<file path="src/rtl/fuzzifier_mc.sv">
`default_nettype none
// ============================================================================
// fuzzifier_mc : seven-set triangular fuzzifier, two-stage pipeline, tagged
// channels. Define FUZZ_CHANGE_DET_EN for per-channel dominant-set change flags.
// Revision: 1.0
// ============================================================================
module fuzzifier_mc #(
  parameter int NUM_CH    = 4,
  parameter int CH_W      = 2,
  parameter int DATA_W    = 16,
  parameter int BASE      = 0,
  parameter int STEP_LOG2 = 4
) (
  input  logic              CLK,
  input  logic              RST_N,
  input  logic              IN_VALID,
  output logic              IN_READY,
  input  logic [CH_W-1:0]   IN_CH,
  input  logic [DATA_W-1:0] IN_CRISP,
  output logic              OUT_VALID,
  input  logic              OUT_READY,
  output logic [CH_W-1:0]   OUT_CH,
  output logic [55:0]       OUT_DEG,
  output logic [7:0]        OUT_SET_ID,
  output logic [7:0]        OUT_MAX_DEG,
  output logic              OUT_CHANGE
);

  localparam logic [DATA_W-1:0] c_BASE = DATA_W'(BASE);

  logic                 w_adv;
  logic                 r_s1_valid;
  logic [CH_W-1:0]      r_s1_ch;
  logic [DATA_W-1:0]    r_s1_x;
  logic [DATA_W-1:0]    w_d;
  logic [DATA_W-1:0]    w_idx;
  logic [STEP_LOG2-1:0] w_frac;
  logic [2:0]           w_idx3;
  logic [7:0]           w_f8;
  logic [7:0]           w_deg [7];
  logic [55:0]          w_deg_flat;
  logic [7:0]           w_id;
  logic [7:0]           w_max;
  logic                 w_change;

  assign w_adv    = !(OUT_VALID && !OUT_READY);
  assign IN_READY = w_adv || !RST_N;

  always_comb begin
    w_d    = r_s1_x - c_BASE;
    w_idx  = w_d >> STEP_LOG2;
    w_frac = w_d[STEP_LOG2-1:0];
    w_idx3 = w_idx[2:0];
    w_f8   = 8'(({8'd0, w_frac} * (STEP_LOG2 + 8)'(255)) >> STEP_LOG2);
    for (int k = 0; k < 7; k++) w_deg[k] = 8'd0;
    if (r_s1_x < c_BASE) begin
      w_deg[0] = 8'd255;
    end else if (w_idx >= DATA_W'(6)) begin
      w_deg[6] = 8'd255;
    end else begin
      w_deg[w_idx3]        = 8'd255 - w_f8;
      w_deg[w_idx3 + 3'd1] = w_f8;
    end
    // Strict compare keeps the lower ID on ties.
    w_max = w_deg[0];
    w_id  = 8'd1;
    for (int k = 1; k < 7; k++) begin
      if (w_deg[k] > w_max) begin
        w_max = w_deg[k];
        w_id  = 8'(k + 1);
      end
    end
    w_deg_flat = '0;
    for (int k = 0; k < 7; k++) w_deg_flat[8*k +: 8] = w_deg[k];
  end

`ifdef FUZZ_CHANGE_DET_EN
  logic [7:0] r_hist_id   [NUM_CH];
  logic       r_hist_seen [NUM_CH];
  logic       w_s1_in_rng;
  logic       w_out_in_rng;
  logic [7:0] w_last_id;
  logic       w_last_seen;

  assign w_s1_in_rng  = int'(r_s1_ch) < NUM_CH;
  assign w_out_in_rng = int'(OUT_CH) < NUM_CH;

  // Stage 2 only loads when any held result is leaving this same edge, so a
  // matching result in the output register is the freshest history.
  always_comb begin
    w_last_id   = 8'd0;
    w_last_seen = 1'b0;
    if (OUT_VALID && (OUT_CH == r_s1_ch)) begin
      w_last_id   = OUT_SET_ID;
      w_last_seen = 1'b1;
    end else if (w_s1_in_rng) begin
      w_last_id   = r_hist_id[r_s1_ch];
      w_last_seen = r_hist_seen[r_s1_ch];
    end
  end

  assign w_change = w_s1_in_rng && (!w_last_seen || (w_last_id != w_id));

  always_ff @(posedge CLK) begin
    if (!RST_N) begin
      for (int i = 0; i < NUM_CH; i++) begin
        r_hist_id[i]   <= 8'd0;
        r_hist_seen[i] <= 1'b0;
      end
    end else if (OUT_VALID && OUT_READY && w_out_in_rng) begin
      r_hist_id[OUT_CH]   <= OUT_SET_ID;
      r_hist_seen[OUT_CH] <= 1'b1;
    end
  end
`else
  assign w_change = 1'b0;
`endif

  always_ff @(posedge CLK) begin
    if (!RST_N) begin
      r_s1_valid  <= 1'b0;
      r_s1_ch     <= '0;
      r_s1_x      <= '0;
      OUT_VALID   <= 1'b0;
      OUT_CH      <= '0;
      OUT_DEG     <= '0;
      OUT_SET_ID  <= 8'd0;
      OUT_MAX_DEG <= 8'd0;
      OUT_CHANGE  <= 1'b0;
    end else if (w_adv) begin
      r_s1_valid <= IN_VALID;
      if (IN_VALID) begin
        r_s1_ch <= IN_CH;
        r_s1_x  <= IN_CRISP;
      end
      OUT_VALID <= r_s1_valid;
      if (r_s1_valid) begin
        OUT_CH      <= r_s1_ch;
        OUT_DEG     <= w_deg_flat;
        OUT_SET_ID  <= w_id;
        OUT_MAX_DEG <= w_max;
        OUT_CHANGE  <= w_change;
      end
    end
  end

endmodule
`default_nettype wire

</file>
<file path="config.mk">
export PLATFORM = ihp-sg13g2
export DESIGN_NAME = fuzzifier_mc
export DESIGN_NICKNAME = d
export VERILOG_FILES = /design/src/rtl/fuzzifier_mc.sv
export SDC_FILE = /design/constraint.sdc
export NUM_CORES = 1
export LEC_CHECK = 0
export ABC_AREA = 1
export BUFFER_PORTS_ARGS = -buffer_cell sg13g2_buf_2
export CAP_MARGIN = 10
export CORE_MARGIN = 22
export CORE_UTILIZATION = 56
export DETAILED_ROUTE_END_ITERATION = 8
export PLACE_DENSITY = 0.81
export SLEW_MARGIN = 30
export SYNTH_ARGS = -nofsm -noshare
export SYNTH_HDL_FRONTEND = slang
export SYNTH_SLANG_ARGS = --single-unit
export TNS_END_PERCENT = 10
</file>
<file path="constraint.sdc">
create_clock -name CLK -period 4.8 [get_ports CLK]
set_input_delay 0.72 -clock CLK [delete_from_list [all_inputs] [get_ports CLK]]
set_output_delay 0.72 -clock CLK [all_outputs]
set_load 0.01 [all_outputs]
</file>
==> load_flow_metrics.sql <==
INSERT INTO impl_metrics (metric_group, metric, value, unit) VALUES
('placed_design', 'placement.io_buffers', '92', ''),
('floorplan', 'tapCellCount', '0', ''),
('worst_setup_path', 'worstPathRequired', '5.02', 'ns'),
('clock_network', 'clk_pin_slew_worst_paths', '0.03', 'ns'),
('placed_design', 'dp.cells', '706', ''),
('yosys', 'ys_ff_latch', '65', ''),
('cells_and_area', 'layout.cells.non_filler', '738', ''),
('pwr', 'power.share.switching', '22.7', '%'),
('sta', 'fanout_violations', '1', ''),
('grt', 'grt-ovfl-total', '0', ''),
('grt', 'grtUsageTotal', '8.56', '%'),
('clock_network', 'cts_tree', 'done', ''),
('yosys', 'yosysWarningCount', '1', ''),
('floorplan', 'die-width', '159', 'um'),
('grt', 'grt_first_pass_wirelength', '25300', 'um'),
('cells_and_area', 'post_layout_net_count', '747', ''),
('yosys', 'syn_inst', '568', ''),
('outcome', 'run_status', 'finished with violations', ''),
('sta', 'slew-limit-headroom', '82.5', '%'),
('yosys', 'synth_top_area_share', '43.1', '%'),
('worst_setup_path', 'cp_max_fanout', '8', ''),
('clock_network', 'cts_buffer_depth', '2', ''),
('pwr', 'power.net_switching', '329', 'uW'),
('pwr', 'seq_power_share', '55.0', '%'),
('yosys', 'synth_area_leaders', 'dfrbpq_1 43%, o21ai_1 9.5%, nand2_1 9.3%', ''),
('floorplan', 'die_area', '25200', 'um2'),
('drt', 'drt-metal2-wl', '8710', 'um'),
('yosys', 'synthesis.area_per_instance', '13.0', 'um2'),
('pwr', 'powerDensity', '162', 'nW/um2'),
('clock_network', 'cts_max_level', '4', ''),
('sta', 'max_freq', '332', 'MHz'),
('job', 'maxCapViolations', '0', ''),
('sta', 'report.final.setup_viol', '0', ''),
('yosys', 'netlist_area', '7390', 'um2'),
('yosys', 'yosysTopAreaCell', 'dfrbpq_1', ''),
('clock_network', 'ctsHoldBuffers', '0', ''),
('floorplan', 'coreArea', '13000', 'um2'),
('sta', 'period_share', '62.8', '%'),
('clock_network', 'cts_root_buf', 'buf_4', ''),
('worst_setup_path', 'timing.critical_path.max_delay_family', 'simple AND/OR/NAND/NOR gates', ''),
('drt', 'avgRoutedWirePerCell', '22.2', 'um'),
('outcome', 'violated_checks', 'fanout limit', ''),
('sta', 'timing_hold_violations_final', '0', ''),
('drt', 'drt_first_pass_iters', '5', ''),
('worst_setup_path', 'critPathKind', 'register to register', ''),
('worst_setup_path', 'critical_path.n_buffers_inverters', '3', ''),
('sta', 'fin_setup_tns', '0', 'ns'),
('sta', 'grt_setup_unrepaired', 'no', ''),
('worst_hold_path', 'worstHoldPathCells', '2', ''),
('drt', 'detail_route_metal3_wl', '6890', 'um'),
('drt', 'post-route-drc-count', '0', ''),
('yosys', 'seq_area_frac_synth', '43.1', '%'),
('worst_setup_path', 'reg2reg_depth', '30', ''),
('cells_and_area', 'area.growth.synth_to_final', '21.1', '%'),
('clock_network', 'clock_latency', '0.33', 'ns'),
('grt', 'grt_pass1_vias', '3980', ''),
('drt', 'route.final.wire_length', '16400', 'um'),
('placed_design', 'place.gp.congestion', '0.550', ''),
('sta', 'max_slew.worst_pin.slew', '0.438', 'ns'),
('clock_network', 'clock_sink_count', '65', ''),
('worst_setup_path', 'critical-path-slowest-cell', 'dfrbpq_1', ''),
('grt', 'grt_start_max_net_pins', '17', ''),
('worst_setup_path', 'cp_common_cell', 'nand2_2', ''),
('yosys', 'distinct_cell_type_count_after_synthesis', '30', ''),
('worst_setup_path', 'worst_setup_path_end_kind', 'register', ''),
('pwr', 'clock_power_share', '29.5', '%'),
('worst_setup_path', 'setup.reg_to_reg.worst_slack', '1.79', 'ns'),
('cells_and_area', 'layout-drive-gt1-share', '19.4', '%'),
('drt', 'vias_post_dr', '4078', ''),
('clock_network', 'cts-buffers-inserted', '17', ''),
('sta', 'final-max-slew-violation-count', '0', '');
-- layout by cell type, fill, tap and decap left out --
master and instances:
a21o_1 1, a21oi_1 68, a21oi_2 3, a221oi_1 1, a22oi_1 2, and2_1 3
and3_1 2, buf_1 39, buf_2 92, buf_4 1, buf_8 16, dfrbpq_1 65
inv_1 68, inv_2 3, inv_4 2, inv_8 1, mux2_1 1, nand2_1 95
nand2_2 21, nand3_1 35, nand4_1 1, nor2_1 40, nor2_2 2, nor2b_1 8
nor3_1 17, nor3_2 2, o21ai_1 77, or3_1 1, tiehi 65, tielo 6
-- worst register-to-register path: cells and delay by family (launching register included) --
kind                   cells  stage delay, ns
AND/OR/NAND/NOR           24            1.83
buffers and inverters      3            0.43
flip-flops                 1            0.22
AO/OA/AOI/OAI              2            0.22
multiplexers               1            0.19
-- through the flow --
stage | setup WS, ns | power, mW | util (%) | hold WS [ns] | cell area (um2)
finish | 1.79 | 1.45 | 68.8 | 0.284 | 8950
global placement | 2.01 | 1.02 | 65.2 | 0.278 | 8480
CTS | 1.85 | 1.45 | 68.8 | 0.289 | 8950
detailed placement | 1.90 | 1.02 | 65.2 | 0.279 | 8480
floorplan | 2.45 | 0.956 | - | 0.266 | 7890
global route | 1.51 | 1.50 | 68.8 | 0.310 | 8950
-- power by group through the flow --
stage / clock network, mW / logic [mW] / registers [mW]
6_report: 0.426 / 0.224 / 0.796
5_1_grt: 0.457 / 0.249 / 0.798
4_1_cts: 0.433 / 0.222 / 0.796
3_5_place_dp: 0 / 0.221 / 0.803
3_3_place_gp: 0 / 0.214 / 0.801
2_1_floorplan: 0 / 0.153 / 0.803
-- area by class of cell --
type                       instances  area (um2)  share of cell area, %
clock buffer                      17         392                   4.38
clock inverter                    15        81.6                  0.912
inverter                          59         350                   3.91
multi-input combinational        380        3310                   37.0
sequential                        65        3180                   35.6
tie                               71         515                   5.76
timing repair buffer             131        1120                   12.5
-- state kept, by name, indices dropped and copies added (netlist names) --
register     cells
OUT_CH           2
OUT_DEG         35
OUT_MAX_DEG      5
OUT_SET_ID       3
OUT_VALID        1
r_s1_ch          2
r_s1_valid       1
r_s1_x          16
-- cell families after synthesis --
family	count (synthesis)	synth area share (%)
other	2	0.196
AO/OA/AOI/OAI	152	19.0
flip-flops	65	43.1
multiplexers	1	0.245
buffers and inverters	121	12.0
AND/OR/NAND/NOR	227	25.5
-- synthesized netlist by cell type (3+ instances only) --
library cell and number:
nor2_1 40, inv_1 53, buf_8 4, inv_2 3
a21oi_1 68, nand2_2 21, buf_1 54, dfrbpq_1 65
a21oi_2 3, nor2b_1 8, nand3_1 35, nor3_1 17
nand2_1 95, o21ai_1 77, and2_1 3
-- worst paths after layout --
| path | endpoint |
|---|---|
| worst max-delay path | OUT_MAX_DEG[4] |
| worst min-delay path | OUT_DEG[55] |
| worst max register to register | OUT_MAX_DEG[4] |
| worst min register to register | OUT_DEG[55] |
-- per-layer routing --
metal | share of wire, % | GRT usage (%) | up-vias
Metal1 | - | - | 2132
Metal2 | 53 | 22.6 | 1801
Metal3 | 42 | 12.8 | 141
Metal4 | 4.6 | 0.107 | 4
Metal5 | 0.15 | 0 | -
(Power assumes the default switching activity.)
